--- config.mk ---
export PLATFORM = ihp-sg13g2
export DESIGN_NAME = warp_lane_sequencer_flat
export DESIGN_NICKNAME = d
export VERILOG_FILES = /design/src/rtl/warp_lane_sequencer_if.sv /design/src/rtl/warp_lane_sequencer.sv /design/src/flat_wrapper.sv
export SDC_FILE = /design/constraint.sdc
export NUM_CORES = 1
export LEC_CHECK = 0
export BUFFER_PORTS_ARGS = -buffer_cell sg13g2_buf_2
export CAP_MARGIN = 20
export CELL_PAD_IN_SITES_DETAIL_PLACEMENT = 0
export CELL_PAD_IN_SITES_GLOBAL_PLACEMENT = 1
export CORE_ASPECT_RATIO = 0.75
export CORE_UTILIZATION = 47
export DETAILED_ROUTE_END_ITERATION = 7
export GPL_ROUTABILITY_DRIVEN = 0
export PLACE_DENSITY_LB_ADDON = 0.1
export SLEW_MARGIN = 20
export SYNTH_ARGS = -nofsm -noshare
export SYNTH_HDL_FRONTEND = slang
export SYNTH_SLANG_ARGS = --single-unit
--- constraint.sdc ---
create_clock -name clk -period 4.6 [get_ports clk]
set_clock_uncertainty 0.2 [all_clocks]
set_input_delay 0.92 -clock clk [delete_from_list [all_inputs] [get_ports clk]]
set_output_delay 0.92 -clock clk [all_outputs]
set_load 0.02 [all_outputs]
--- src/rtl/warp_lane_sequencer_if.sv ---
// Handshake bundle between the warp-mask producer, the lane sequencer and the lane consumer.
// master = environment side (drives masks, accepts lanes); slave = sequencer side.
interface warp_lane_sequencer_if #(
  parameter int WARP_SIZE     = 32,
  parameter int LANE_ID_WIDTH = 5,
  parameter int CNT_WIDTH     = 6
) ();
  logic                     in_valid;
  logic                     in_ready;
  logic [WARP_SIZE-1:0]     in_mask;
  logic [CNT_WIDTH-1:0]     in_count;
  logic                     out_valid;
  logic                     out_ready;
  logic [LANE_ID_WIDTH-1:0] out_lane;
  logic                     out_last;
  logic [CNT_WIDTH-1:0]     out_idx;

  modport master (
    output in_valid, in_mask, in_count, out_ready,
    input  in_ready, out_valid, out_lane, out_last, out_idx
  );

  modport slave (
    input  in_valid, in_mask, in_count, out_ready,
    output in_ready, out_valid, out_lane, out_last, out_idx
  );
endinterface

--- src/rtl/warp_lane_sequencer.sv ---
// Serializes a warp active mask into one lane ID per cycle, lowest lane first.
// Optional popcount cross-check of in_count is built only when WARP_SEQ_COUNT_CHECK_EN is defined.
module warp_lane_sequencer #(
  parameter int WARP_SIZE     = 32,
  parameter int LANE_ID_WIDTH = 5,
  parameter int CNT_WIDTH     = 6
) (
  input  logic                        clk,
  input  logic                        rst_n,
  warp_lane_sequencer_if.slave        bus,
  output logic                        count_err
);
  typedef enum logic [0:0] {IDLE = 1'b0, ISSUE = 1'b1} state_t;

  localparam logic [WARP_SIZE-1:0] ZERO_W = {WARP_SIZE{1'b0}};
  localparam logic [WARP_SIZE-1:0] ONE_W  = {{(WARP_SIZE-1){1'b0}}, 1'b1};
  localparam logic [CNT_WIDTH-1:0] ZERO_C = {CNT_WIDTH{1'b0}};
  localparam logic [CNT_WIDTH-1:0] ONE_C  = {{(CNT_WIDTH-1){1'b0}}, 1'b1};

  state_t               state_r, state_s;
  logic [WARP_SIZE-1:0] pending_r, pending_s;
  logic [CNT_WIDTH-1:0] idx_r, idx_s;
  logic                 has_lane_s, last_s, take_s, ready_s, accept_s;

  function automatic logic [LANE_ID_WIDTH-1:0] lowest_lane(input logic [WARP_SIZE-1:0] m);
    lowest_lane = {LANE_ID_WIDTH{1'b0}};
    for (int i = WARP_SIZE - 1; i >= 0; i--) begin
      if (m[i]) lowest_lane = LANE_ID_WIDTH'(i);
    end
  endfunction

  // Handshake decode; in_ready depends combinationally on out_ready so warps chain without bubbles
  always_comb begin
    has_lane_s = (state_r == ISSUE);
    last_s     = (pending_r != ZERO_W) && ((pending_r & (pending_r - ONE_W)) == ZERO_W);
    take_s     = has_lane_s && bus.out_ready;
    ready_s    = (state_r == IDLE) || (take_s && last_s);
    accept_s   = bus.in_valid && ready_s;
  end

  // Next-state logic: a new accept overrides the drain of the final lane
  always_comb begin
    state_s   = state_r;
    pending_s = pending_r;
    idx_s     = idx_r;
    if (accept_s) begin
      if (bus.in_mask != ZERO_W) begin
        pending_s = bus.in_mask;
        idx_s     = ZERO_C;
        state_s   = ISSUE;
      end else begin
        pending_s = ZERO_W;
        idx_s     = ZERO_C;
        state_s   = IDLE;
      end
    end else begin
      case (state_r)
        ISSUE: begin
          if (take_s && last_s) begin
            pending_s = ZERO_W;
            idx_s     = ZERO_C;
            state_s   = IDLE;
          end else if (take_s) begin
            pending_s = pending_r & (pending_r - ONE_W);
            idx_s     = idx_r + ONE_C;
          end else begin
            pending_s = pending_r;
            idx_s     = idx_r;
          end
        end
        IDLE: begin
          pending_s = ZERO_W;
          idx_s     = ZERO_C;
        end
        default: begin
          pending_s = ZERO_W;
          idx_s     = ZERO_C;
          state_s   = IDLE;
        end
      endcase
    end
  end

  // Output decode from registered state only (plus the in_ready handshake term)
  always_comb begin
    bus.in_ready  = ready_s;
    bus.out_valid = has_lane_s;
    bus.out_lane  = lowest_lane(pending_r);
    bus.out_last  = last_s;
    bus.out_idx   = idx_r;
  end

  // Sequencer state registers
  always_ff @(posedge clk) begin
    if (!rst_n) begin
      state_r   <= IDLE;
      pending_r <= ZERO_W;
      idx_r     <= ZERO_C;
    end else begin
      state_r   <= state_s;
      pending_r <= pending_s;
      idx_r     <= idx_s;
    end
  end

`ifdef WARP_SEQ_COUNT_CHECK_EN
  logic count_err_r;
  logic mismatch_s;

  function automatic logic [CNT_WIDTH-1:0] popcount(input logic [WARP_SIZE-1:0] m);
    popcount = {CNT_WIDTH{1'b0}};
    for (int i = 0; i < WARP_SIZE; i++) begin
      popcount = popcount + CNT_WIDTH'(m[i]);
    end
  endfunction

  // An all-zero mask with a zero count is trivially consistent and skipped
  always_comb begin
    mismatch_s = accept_s
              && ((bus.in_mask != ZERO_W) || (bus.in_count != ZERO_C))
              && (bus.in_count != popcount(bus.in_mask));
  end

  // Sticky count mismatch flag, cleared only by reset
  always_ff @(posedge clk) begin
    if (!rst_n) begin
      count_err_r <= 1'b0;
    end else if (mismatch_s) begin
      count_err_r <= 1'b1;
    end else begin
      count_err_r <= count_err_r;
    end
  end

  assign count_err = count_err_r;
`else
  logic unused_count_s;
  assign unused_count_s = ^bus.in_count;
  assign count_err      = 1'b0;
`endif

endmodule
--- src/flat_wrapper.sv ---
// flat-port wrapper written by rule: the top's interface ports become plain ports
module warp_lane_sequencer_flat 
#(
  parameter int WARP_SIZE     = 32,
  parameter int LANE_ID_WIDTH = 5,
  parameter int CNT_WIDTH     = 6
)
  (clk, rst_n, count_err, bus_in_valid, bus_in_mask, bus_in_count, bus_out_ready, bus_in_ready, bus_out_valid, bus_out_lane, bus_out_last, bus_out_idx);
  warp_lane_sequencer_if #(.WARP_SIZE(WARP_SIZE), .LANE_ID_WIDTH(LANE_ID_WIDTH), .CNT_WIDTH(CNT_WIDTH)) bus_i ();
  input  logic clk;
  input  logic rst_n;
  output logic count_err;
  input wire logic [$bits(bus_i.in_valid)-1:0] bus_in_valid;
  input wire logic [$bits(bus_i.in_mask)-1:0] bus_in_mask;
  input wire logic [$bits(bus_i.in_count)-1:0] bus_in_count;
  input wire logic [$bits(bus_i.out_ready)-1:0] bus_out_ready;
  output wire logic [$bits(bus_i.in_ready)-1:0] bus_in_ready;
  output wire logic [$bits(bus_i.out_valid)-1:0] bus_out_valid;
  output wire logic [$bits(bus_i.out_lane)-1:0] bus_out_lane;
  output wire logic [$bits(bus_i.out_last)-1:0] bus_out_last;
  output wire logic [$bits(bus_i.out_idx)-1:0] bus_out_idx;
  assign bus_i.in_valid = bus_in_valid;
  assign bus_i.in_mask = bus_in_mask;
  assign bus_i.in_count = bus_in_count;
  assign bus_i.out_ready = bus_out_ready;
  assign bus_in_ready = bus_i.in_ready;
  assign bus_out_valid = bus_i.out_valid;
  assign bus_out_lane = bus_i.out_lane;
  assign bus_out_last = bus_i.out_last;
  assign bus_out_idx = bus_i.out_idx;
  warp_lane_sequencer #(.WARP_SIZE(WARP_SIZE), .LANE_ID_WIDTH(LANE_ID_WIDTH), .CNT_WIDTH(CNT_WIDTH)) u_core (.clk(clk), .rst_n(rst_n), .bus(bus_i), .count_err(count_err));
endmodule
== Yosys cells after proc, flatten, opt, wreduce, memory -nomap -nowiden ==
Index checks and enable logic that the tools add are counted.

* Output and inout port bits: 15
* Input port bits: 42
* Logic and storage cells: 63
* Register bits: 39

* Add/subtract/negate cells: 2
* Reduce and logical (&&, ||, !) cells: 9
* Muxes and demuxes: 44
* Bitwise operators: 3
* Eq/ne operators: 2

{| class="wikitable"
|+ Operators with widths
! cell !! count
|-
| $mux W5 || 32
|-
| $mux W32 || 4
|-
| $pmux W32 S2 || 1
|-
| $reduce_bool A32 Y1 || 2
|-
| $and A32 B32 Y32 || 1
|-
| $logic_not A32 Y1 || 1
|-
| $sub A32 B1 Y32 const B || 1
|-
| $mux W6 || 2
|-
| $pmux W6 S2 || 1
|-
| $add A6 B1 Y6 const B || 1
|-
| $logic_and A1 B1 Y1 || 4
|-
| $mux W1 || 4
|-
| $ne A4 B4 Y1 const B || 1
|-
| $ne A3 B3 Y1 const B || 1
|-
| $not A1 Y1 || 2
|-
| $reduce_or A2 Y1 || 1
|-
| $logic_or A1 B1 Y1 || 1
|}

== Logic depth before layout (Yosys ltp) ==
Gate-level depths: netlist of the first run.

* Depth after elaboration: 32
* Gate-level depth with buffers: 12
* Mapped depth without buffers: 8

== Least setup slack after synthesis of the first run ==
Ideal clock, no wire load.

* Kind: register to output
* Start: register u_core.pending_r[0]
* End: output bus_in_ready
* Arrival: 1662 ps
* Slack: 1818 ps
* Required time: 3480 ps
* Buffers on the path: 3
* Stages on the path, launching flop included: 12
* Path through: dfrbpq_1 -> buf_8 -> nor4_2 -> nand2_2 -> buf_4 -> nor3_2 -> a21o_1 -> and4_1 -> and4_1 -> buf_4 -> nor2_1 -> inv_1

* Word-level cells in the longest chain between the ends: 6
* Elaborated cells on any way between the ends: 7
* Those cells by class: add/sub: 1; bitwise: 1; reduce/logical: 5

{| class="wikitable"
|+ RTL lines
! what !! line !! text
|-
| from (decl) || warp_lane_sequencer.sv:21 || <nowiki>logic [WARP_SIZE-1:0] pending_r, pending_s;</nowiki>
|-
| from (signal assigned) || warp_lane_sequencer.sv:101 || <nowiki>pending_r <= pending_s;</nowiki>
|-
| $sub A32 B1 Y32 || warp_lane_sequencer.sv:35 || <nowiki>last_s = (pending_r != ZERO_W) && ((pending_r & (pending_r - ONE_W)) == ZERO_W);</nowiki>
|-
| $and A32 B32 Y32 || warp_lane_sequencer.sv:35 ||
|-
| $logic_not A32 Y1 || warp_lane_sequencer.sv:35 ||
|-
| $logic_and A1 B1 Y1 * || warp_lane_sequencer.sv:35 ||
|-
| $logic_and A1 B1 Y1 * || warp_lane_sequencer.sv:37 || <nowiki>ready_s = (state_r == IDLE) || (take_s && last_s);</nowiki>
|-
| $logic_or A1 B1 Y1 * || warp_lane_sequencer.sv:37 ||
|-
| to (decl) || flat_wrapper.sv:17 || <nowiki>output wire logic [$bits(bus_i.in_ready)-1:0] bus_in_ready;</nowiki>
|}

Mark *: on every way between the ends. The rest lies on a longest branch, timed or not.

== Worst setup path after layout of the first run ==
* Start: register u_core.pending_r[17]
* End: output bus_in_ready

Same word-level chain as after synthesis.

==> summary.md, run 1 <==
| Metric | Value |
|---|---|
| Largest net degree at the start of global routing | 9 |
| Hold WC Path Type | reg2reg |
| Maximum VDD drop | 3.84 mV |
| Largest area contributor in the netlist | dfrbpq_1 |
| Final ANT Viol Nets | 0 |
| Vias/cell | 6.26 |
| Yosys cell types | 34 |
| GRT Metal2 Usage | 0.196 |
| WL final | 13600 µm |
| Initial antenna violation count | 0 |
| CTS HTree Levels | 3 |
| Hold Fails Final Rpt | 0 |
| Metal4 Track Usage GR | 0.000636 |
| Final Net Count | 564 |
| Yosys warns | 1 |
| Crit-path max FO | 8 |
| Drt pass-1 iters | 4 |
| Final worst setup slack | 1.27 ns |
| Post-synth top area share | 0.337 |
| Total I/O pin count | 57 |
| Grt peak-use layer | Metal2 |
| Final Setup Violations | 0 |
| Vias in the first global route | 3310 |
| First-pass GRT wire length | 21000 µm |
| DP HPWL | 11000 µm |
| RR Startpoint | u_core.pending_r[17] |
| CTS Buffer Depth | 2 |
| DR vias | 3262 |
| #FFs+latches synth | 39 |
| # port buffers | 49 |
| Startpoint Class | register |
| Initial Util | 0.495 |
| Die height | 130 µm |
| Slew Viols, Final | 0 |
| DRT iter0 DRCs | 249 |
| TritonCTS Buffers | 9 |
| Hold_buf cts | 0 |
| ANT cells | 0 |
| Synth top area cells | dfrbpq_1, o21ai_1, nand3_1 |
| Leakage | 337 nW |
| Tap cells | 0 |
| Placed Cells | 511 |
| Die Wd | 162 µm |
| Proportion of layout cells with a drive suffix above 1 | 0.123 |
| Place WS | 1.52 ns |
| Worst Path Arrival | 2.21 ns |
| Relative slew margins | 0.855 |
| Mean area per synthesized cell | 12.7 µm² |
| DR WL/cell | 26.1 µm |
| Final Critical Period | 3.33 ns |
| Fin util | 0.548 |
| TritonCTS clock tree | built |
| Worst Tran Pin Value | 0.365 ns |
| Setup TNS | 0 ns |
| Critical Path RT | 3.48 ns |
| Crit Path Category | reg2out |
| Register area share after synthesis | 0.337 |
| Resized cells post-CTS | 0 |
| Core Rows | 24 |
| Power Dens Cells | 142 nW/µm² |
| Hold_sp | u_core.bus.out_idx[5] |
| # Post-CTS Setup Buffers | 0 |
| CTS sink count | 39 |
| GRT Overall Usage | 0.0867 |
| Clock latency at the later pin of the worst-skew pair | 0.23 ns |
| Worst setup path start | u_core.pending_r[17] |
| Post-Syn Instances | 448 |
| P&R area growth vs syn | 10.7% |
| Fmax | 301 MHz |
| Post-route DRC | 0 |
| Max-fanout violation count | 0 |
| Final period utilization | 0.723 |
| Mapped cell area | 5670 µm² |
| Metal3 usage | 0.154 |
| Die area | 21100 µm² |
| Unrepaired setup endpoints after global routing | false |
| Status | complete, no violations |
| Root buffer cell | buf_4 |
| CORE AREA | 11500 µm² |
| CTS clk-pin slew, worst paths | 0.04 ns |
| GRT overflow | 0 |
| Max-cap violations | 0 |
| CP endpoint kind | output port |
| Post-Layout Cell Count | 521 |
-- layout by cell type (no fill, tap or decap), types with 6 or more instances in the layout --
cell / netlist / layout
nand3_1: 46 / 46
buf_2: 2 / 49
nand2_1: 32 / 32
buf_1: 41 / 26
and2_1: 21 / 21
o21ai_1: 75 / 75
or2_1: 8 / 8
tiehi: 1 / 39
inv_1: 21 / 22
nor4_1: 16 / 16
a21o_1: 13 / 13
nand2b_1: 6 / 6
a21oi_1: 35 / 35
nor2_1: 31 / 31
nand4_1: 11 / 11
buf_4: 5 / 9
nor3_1: 8 / 8
dfrbpq_1: 39 / 39
-- power by group --
| group | total [mW] | switching [mW] | internal (mW) |
|---|---|---|---|
| clock network | 0.155 | 0.0825 | 0.0725 |
| registers | 0.506 | 0.0225 | 0.483 |
| logic | 0.233 | 0.145 | 0.0883 |
-- metal layers --
layer | routed length [µm] | vias to the layer above
Metal4 | 448 | 0
Metal2 | 6570 | 1488
Metal3 | 6580 | 73
Metal1 | - | 1701
Metal5 | 0 | -
-- sequential cells by signal, summed over array words and instances (netlist names) --
name and count:
u_core.pending_r 32, u_core.bus.out_idx 6, u_core.bus.out_valid 1
-- cell usage after synthesis --
cell,count
o21ai_1,75
nand3_1,46
buf_1,41
dfrbpq_1,39
a21oi_1,35
nand2_1,32
nor2_1,31
and2_1,21
inv_1,21
nor4_1,16
a21o_1,13
nand4_1,11
nor3_1,8
or2_1,8
nand2b_1,6
buf_4,5
or3_1,5
and4_1,4
nor2b_1,4
nor4_2,4
xor2_1,4
a22oi_1,3
and3_1,3
buf_2,2
buf_8,2
a221oi_1,1
mux2_1,1
nand2_2,1
nand3b_1,1
nor3_2,1
or4_1,1
tiehi,1
tielo,1
xnor2_1,1
-- logic make-up after synthesis --
family                 share of synthesized area
XOR/XNOR                                  0.0128
multiplexers                             0.00320
flip-flops                                 0.337
AND/OR/NAND/NOR                            0.334
other                                    0.00256
AO/OA/AOI/OAI                              0.213
buffers and inverters                     0.0969
-- area by class of cell --
| cell class | count | area, µm² |
|---|---|---|
| fillers | 708 | 5170 |
| multi-input cells | 336 | 3200 |
| flip-flops and latches | 39 | 1910 |
| repair buffers | 75 | 633 |
| tie cells | 40 | 290 |
| clock buffers | 9 | 131 |
| inverters | 21 | 114 |
| clock inverters | 1 | 5.44 |
-- worst max-delay path, cell delays in order, from the launching register on --
cell and delay [ns]:
dfrbpq_1 0.25, nor4_1 0.35, nand2_1 0.20, nor3_2 0.25, mux2_1 0.24, and4_1 0.10
and4_1 0.14, nor2_1 0.25, inv_1 0.07, buf_2 0.11
-- stage by stage --
step	hold WS, ns	instance area [µm²]	total power [mW]
4_1_cts	0.144	6280	0.896
2_1_floorplan	0.0971	5950	0.675
6_report	0.146	6280	0.894
5_1_grt	0.165	6280	0.939
3_3_place_gp	0.122	6150	0.739
3_5_place_dp	0.133	6150	0.741
-- final timing paths --
check | slack [ns] | end | depth (start not counted)
setup / recovery | 1.27 | bus_in_ready | 9
hold / removal | 0.15 | u_core.bus.out_idx[5] | 2
setup reg to reg | 2.11 | u_core.pending_r[9] | 9
hold reg to reg | 0.15 | u_core.bus.out_idx[5] | 2
Power figures use the tool's default switching activity.
==> inputs of run 2 (changes only) <==
- CORE_UTILIZATION: 47 -> 40
- clock period: 4.6 -> 2.9 ns (I/O delays scaled with it)
==> summary.md, run 2 (synthesis results as in run 1) <==
| Metric | Value |
|---|---|
| # port buffers | 49 (unchanged) |
| Die Wd | 173 µm (was 162 µm) |
| Crit-path max FO | 7 (was 8) |
| First-pass GRT wire length | 21900 µm (was 21000 µm) |
| Clock latency at the later pin of the worst-skew pair | 0.24 ns (was 0.23 ns) |
| Drt pass-1 iters | 4 (unchanged) |
| Final period utilization | 0.958 |
| Hold Path Cell Cnt | 2 (unchanged) |
| Max-fanout violation count | 0 (unchanged) |
| CTS clk-pin slew, worst paths | 0.04 ns (about the same) |
| Max reg flops | 32 (unchanged) |
| CP endpoint kind | output port (unchanged) |
| DR WL/cell | 26.9 µm (was 26.1 µm) |
| Startpoint Class | register (unchanged) |
| Hold_sp | u_core.bus.out_idx[5] (unchanged) |
| RR Startpoint | u_core.pending_r[0] (was u_core.pending_r[17]) |
| DR vias | 3352 (was 3262) |
| ANT cells | 0 (unchanged) |
| Reg2Reg Depth | 11 (was 9) |
| Worst Path Arrival | 2.00 ns (was 2.21 ns) |
| TritonCTS Buffers | 9 (unchanged) |
| Commonest non-fill, non-tap cells in the layout | o21ai_1, buf_2, nand3_1, dfrbpq_1, tiehi (unchanged) |
| Total I/O pin count | 57 (unchanged) |
| Vias in the first global route | 3451 (was 3310) |
| Worst Tran Pin Value | 0.372 ns (was 0.365 ns) |
| Max-cap violations | 0 (unchanged) |
| Most flop-heavy register | u_core.pending_r (unchanged) |
| CTS Buffer Depth | 2 (unchanged) |
| Tap cells | 0 (unchanged) |
| Final Net Count | 580 (was 564) |
| Fmax | 360 MHz |
| Commonest non-fill, non-tap cell in the layout | o21ai_1 (unchanged) |
| Reg2Reg Capture Point | u_core.pending_r[9] (unchanged) |
| Crit Path Category | reg2out (unchanged) |
| Final ANT Viol Nets | 0 (unchanged) |
| Largest delay share family, worst path | simple AND/OR/NAND/NOR gates (unchanged) |
| GRT overflow | 0 (unchanged) |
| Slew Viols, Final | 0 (unchanged) |
| Post-route DRC | 0 (unchanged) |
| Vias/cell | 6.24 (was 6.26) |
| Largest stage delay on the critical path | 0.25 ns (was 0.35 ns) |
| Root buffer cell | buf_4 (unchanged) |
| Initial antenna violation count | 0 (unchanged) |
| Die area | 23800 µm² (was 21100 µm²) |
| Leakage | 453 nW (was 337 nW) |
| R2R Setup Slk | 0.51 ns (was 2.11 ns) |
| Proportion of layout cells with a drive suffix above 1 | 0.132 (was 0.123) |
| CP Buf/Inv Count | 4 (was 2) |
| Critical Path, Cell by Cell | nor4_2 > buf_2 > nand2_2 > buf_2 > o21ai_1 > nand4_1 > nor4_2 > and4_2 > nor2_2 > inv_1 > buf_2 (was nor4_1 > nand2_1 > nor3_2 > mux2_1 > and4_1 > and4_1 > nor2_1 > inv_1 > buf_2) |
| CTS sink count | 39 (unchanged) |
| WL final | 14400 µm (was 13600 µm) |
| DRT iter0 DRCs | 244 (was 249) |
| Fillers | 880 (was 708) |
| Crit path top cell by count | buf_2 (was and4_1) |
| Maximum VDD drop | 4.16 mV (was 3.84 mV) |
| Fin util | 0.477 (was 0.548) |
| Placed Cells | 515 (was 511) |
| Power Dens Cells | 227 nW/µm² (was 142 nW/µm²) |
| Hold WC Path Type | reg2reg (unchanged) |
| Final Critical Period | 2.78 ns |
| CTS HTree Levels | 3 (unchanged) |
| GRT Overall Usage | 0.0816 (was 0.0867) |
| CORE AREA | 13400 µm² (was 11500 µm²) |
| DP HPWL | 11400 µm (was 11000 µm) |
| P&R area growth vs syn | 13.1% (was 10.7%) |
| Initial Util | 0.422 (was 0.495) |
| Status | complete, no violations (unchanged) |
| Hold Crit Endpoint | u_core.bus.out_idx[5] (unchanged) |
| Final Setup Violations | 0 (unchanged) |
| Critical Path RT | 2.12 ns (was 3.48 ns) |
| TritonCTS clock tree | built (unchanged) |
| Hold_buf cts | 0 (unchanged) |
| Core Rows | 26 (was 24) |
| CP max stage cell | dfrbpq_1 (was nor4_1) |
| Die height | 138 µm (was 130 µm) |
| Post-route cell area | 6410 µm² (was 6280 µm²) |
| Hold Fails Final Rpt | 0 (unchanged) |
| Placed cell area | 6170 µm² (was 6150 µm²) |
| Relative slew margins | 0.852 (was 0.855) |
| Largest net degree at the start of global routing | 9 (unchanged) |
| Post-Layout Cell Count | 537 (was 521) |
run 2: layer usage:
layer | wire length, µm | global-route usage | share of wire | vias up
Metal1 | - | - | - | 1729
Metal2 | 6930 | 0.182 | 0.48 | 1544
Metal3 | 6960 | 0.143 | 0.48 | 79
Metal4 | 532 | 0.00463 | 0.037 | 0
Metal5 | 0 | 0 | 0 | -
run 2: layout make-up:
cell class	count	area (µm²)	area share
Multi-Input combinational cell	336	3200	0.499
Sequential cell	39	1910	0.298
Timing Repair Buffer	91	758	0.118
Tie cell	40	290	0.0453
Clock buffer	9	131	0.0204
Inverter	21	114	0.0178
Clock inverter	1	5.44	0.000849
run 2: power by group:
| part | total [mW] | switching (mW) | internal, mW |
|---|---|---|---|
| clock | 0.253 | 0.137 | 0.115 |
| combinational | 0.401 | 0.244 | 0.157 |
| sequential | 0.800 | 0.0340 | 0.766 |
run 2: worst max path at each step:
stage                              startpoint      endpoint  slack, ns  cells past startpoint
final                     u_core.pending_r[0]  bus_in_ready       0.12                     11
after global routing      u_core.pending_r[0]  bus_in_ready      -0.06                     12
after global placement    u_core.pending_r[0]  bus_in_ready       0.29                     10
after floorplan           u_core.pending_r[0]  bus_in_ready       0.46                     11
after CTS                 u_core.pending_r[0]  bus_in_ready      0.001                     10
after detailed placement  u_core.pending_r[0]  bus_in_ready       0.27                     10
run 2: tightest hold or removal path: stages, from the launching register on:
cell,delay (ns)
dfrbpq_1,0.19
xor2_1,0.09
nor2_1,0.03
run 2: repair_timing:
action,in CTS,in global routing
setup buffers,0,12
resized for setup,0,4
setup endpoints to repair,0,2
run 2: per-stage QoR:
stage | hold slack (ns) | TNS (ns) | power, mW | setup WS (ns)
2_1_floorplan | 0.0971 | 0 | 1.07 | 0.458
3_3_place_gp | 0.124 | 0 | 1.18 | 0.292
3_5_place_dp | 0.130 | 0 | 1.18 | 0.270
4_1_cts | 0.140 | 0 | 1.44 | 0.00116
5_1_grt | 0.182 | -0.0781 | 1.53 | -0.0569
6_report | 0.143 | 0 | 1.45 | 0.121
==> inputs of run 3 (changes only) <==
- CELL_PAD_IN_SITES_DETAIL_PLACEMENT: 0 -> default
- CELL_PAD_IN_SITES_GLOBAL_PLACEMENT: 1 -> default
- CORE_UTILIZATION: 40 -> 53
- PLACE_DENSITY: default -> 0.79
- PLACE_DENSITY_LB_ADDON: 0.1 -> default
==> summary.md, run 3 (synthesis results as in run 1) <==
| Metric | Value |
|---|---|
| Status | complete, no violations (unchanged) |
| CTS HTree Levels | 3 (unchanged) |
| Hold WC Path Type | reg2reg (unchanged) |
| CTS Buffer Depth | 2 (unchanged) |
| Leakage | 276 nW (was 453 nW) |
| Final Setup Violations | 0 (unchanged) |
| Relative slew margins | 0.859 (was 0.852) |
| Drt pass-1 iters | 5 (was 4) |
| Metal4 Track Usage GR | 0 (was 0.00463) |
| GRT Metal2 Usage | 0.211 (was 0.182) |
| Worst Path Arrival | 1.95 ns (was 2.00 ns) |
| Commonest non-fill, non-tap cell in the layout | o21ai_1 (unchanged) |
| Max-cap violations | 0 (unchanged) |
| CP endpoint kind | output port (unchanged) |
| Hold_sp | u_core.bus.out_idx[5] (unchanged) |
| Total I/O pin count | 57 (unchanged) |
| Die Wd | 154 µm (was 173 µm) |
| DRT iter0 DRCs | 263 (was 244) |
| Vias in the first global route | 3296 (was 3451) |
| Max reg flops | 32 (unchanged) |
| Power Dens Cells | 224 nW/µm² (was 227 nW/µm²) |
| Final Net Count | 570 (was 580) |
| Worst setup path start | u_core.pending_r[9] (was u_core.pending_r[0]) |
| TritonCTS clock tree | built (unchanged) |
| Largest net degree at the start of global routing | 9 (unchanged) |
| Final period utilization | 0.941 (was 0.958) |
| Die area | 19200 µm² (was 23800 µm²) |
| First-pass GRT wire length | 20700 µm (was 21900 µm) |
| Startpoint Class | register (unchanged) |
| Most flop-heavy register | u_core.pending_r (unchanged) |
| Hold_buf cts | 0 (unchanged) |
| Die height | 125 µm (was 138 µm) |
| Setup TNS | 0 ns (unchanged) |
| Metal3 usage | 0.167 (was 0.143) |
| DR vias | 3370 (was 3352) |
| Hold Fails Final Rpt | 0 (unchanged) |
| Slew Viols, Final | 0 (unchanged) |
| CTS clk-pin slew, worst paths | 0.04 ns (about the same) |
| Post-route DRC | 0 (unchanged) |
| Placed Cells | 514 (was 515) |
| Tap cells | 0 (unchanged) |
| Final Critical Period | 2.73 ns (was 2.78 ns) |
| ANT cells | 0 (unchanged) |
| Fmax | 366 MHz (was 360 MHz) |
| Grt peak-use layer | Metal2 (unchanged) |
| CORE AREA | 10300 µm² (was 13400 µm²) |
| Root buffer cell | buf_4 (unchanged) |
| RR Startpoint | u_core.pending_r[9] (was u_core.pending_r[0]) |
| Worst Hold Slack | 0.150 ns (was 0.143 ns) |
| CTS sink count | 39 (unchanged) |
| Vias/cell | 6.39 (was 6.24) |
| Proportion of layout cells with a drive suffix above 1 | 0.131 (was 0.132) |
| Final ANT Viol Nets | 0 (unchanged) |
| DP HPWL | 10500 µm (was 11400 µm) |
| P&R area growth vs syn | 12.0% (was 13.1%) |
| Max-fanout violation count | 0 (unchanged) |
| Commonest non-fill, non-tap cells in the layout | o21ai_1, buf_2, nand3_1, dfrbpq_1, tiehi (unchanged) |
| Worst Tran Pin Value | 0.353 ns (was 0.372 ns) |
| # port buffers | 49 (unchanged) |
| TritonCTS Buffers | 9 (unchanged) |
| Clock latency at the later pin of the worst-skew pair | 0.23 ns (was 0.24 ns) |
| GRT overflow | 0 (unchanged) |
| GRT Overall Usage | 0.0934 (was 0.0816) |
| Crit-path max FO | 8 (was 7) |
| Initial Util | 0.548 (was 0.422) |
| Initial antenna violation count | 0 (unchanged) |
| Core Rows | 23 (was 26) |
| Post-Layout Cell Count | 527 (was 537) |
| WL final | 13200 µm (was 14400 µm) |
| Maximum VDD drop | 2.95 mV (was 4.16 mV) |
| DR WL/cell | 25.0 µm (was 26.9 µm) |
| Unrepaired setup endpoints after global routing | false |
| Critical Path RT | 2.12 ns (about the same) |
| Crit Path Category | reg2out (unchanged) |
| Pwr Total | 1.42 mW (was 1.45 mW) |
run 3: routing by layer:
layer / wire (µm) / part of all wire
Metal2: 5990 / 0.45
Metal3: 6520 / 0.50
Metal5: 42 / 0.0032
Metal4: 613 / 0.047
run 3: what timing repair did:
item                                    4_1_cts  5_1_grt
endpoints found under the hold margin         0        0
endpoints found under the setup margin        0        1
resized for setup                             0        2
setup buffers                                 0        3
run 3: area by class of cell:
type                    count  area [µm²]
clock buffers               9         131
clock inverters             1        5.44
fillers                   585        4000
inverters                  21         114
multi-input cells         336        3220
flip-flops and latches     39        1910
tie cells                  40         290
repair buffers             81         682
run 3: final timing paths:
kind / end / slack [ns] / cells after the start
worst max register to register: u_core.pending_r[1] / 0.33 / 11
worst min-delay path: u_core.bus.out_idx[5] / 0.15 / 2
worst min register to register: u_core.bus.out_idx[5] / 0.15 / 2
worst max-delay path: bus_in_ready / 0.17 / 10
run 3: critical path: stages, from the launching register on:
cell and delay [ns]:
dfrbpq_1 0.25, nor4_2 0.25, nand3_1 0.19, buf_1 0.16
or3_1 0.18, a22oi_1 0.10, and4_1 0.20, and4_1 0.19
nor2_1 0.07, inv_1 0.05, buf_2 0.10
run 3: report_power, final:
group	total (mW)	internal (mW)	switching, mW
sequential	0.802	0.767	0.0358
clock	0.242	0.115	0.127
combinational	0.378	0.147	0.231
run 3: through the flow:
step / cell area, µm² / worst slack [ns] / util
after global routing: 6350 / 0.00610 / 0.614
after global placement: 6170 / 0.411 / 0.596
final: 6350 / 0.170 / 0.614
after detailed placement: 6170 / 0.359 / 0.596
after CTS: 6310 / 0.157 / 0.609
after floorplan: 5950 / 0.458 / -
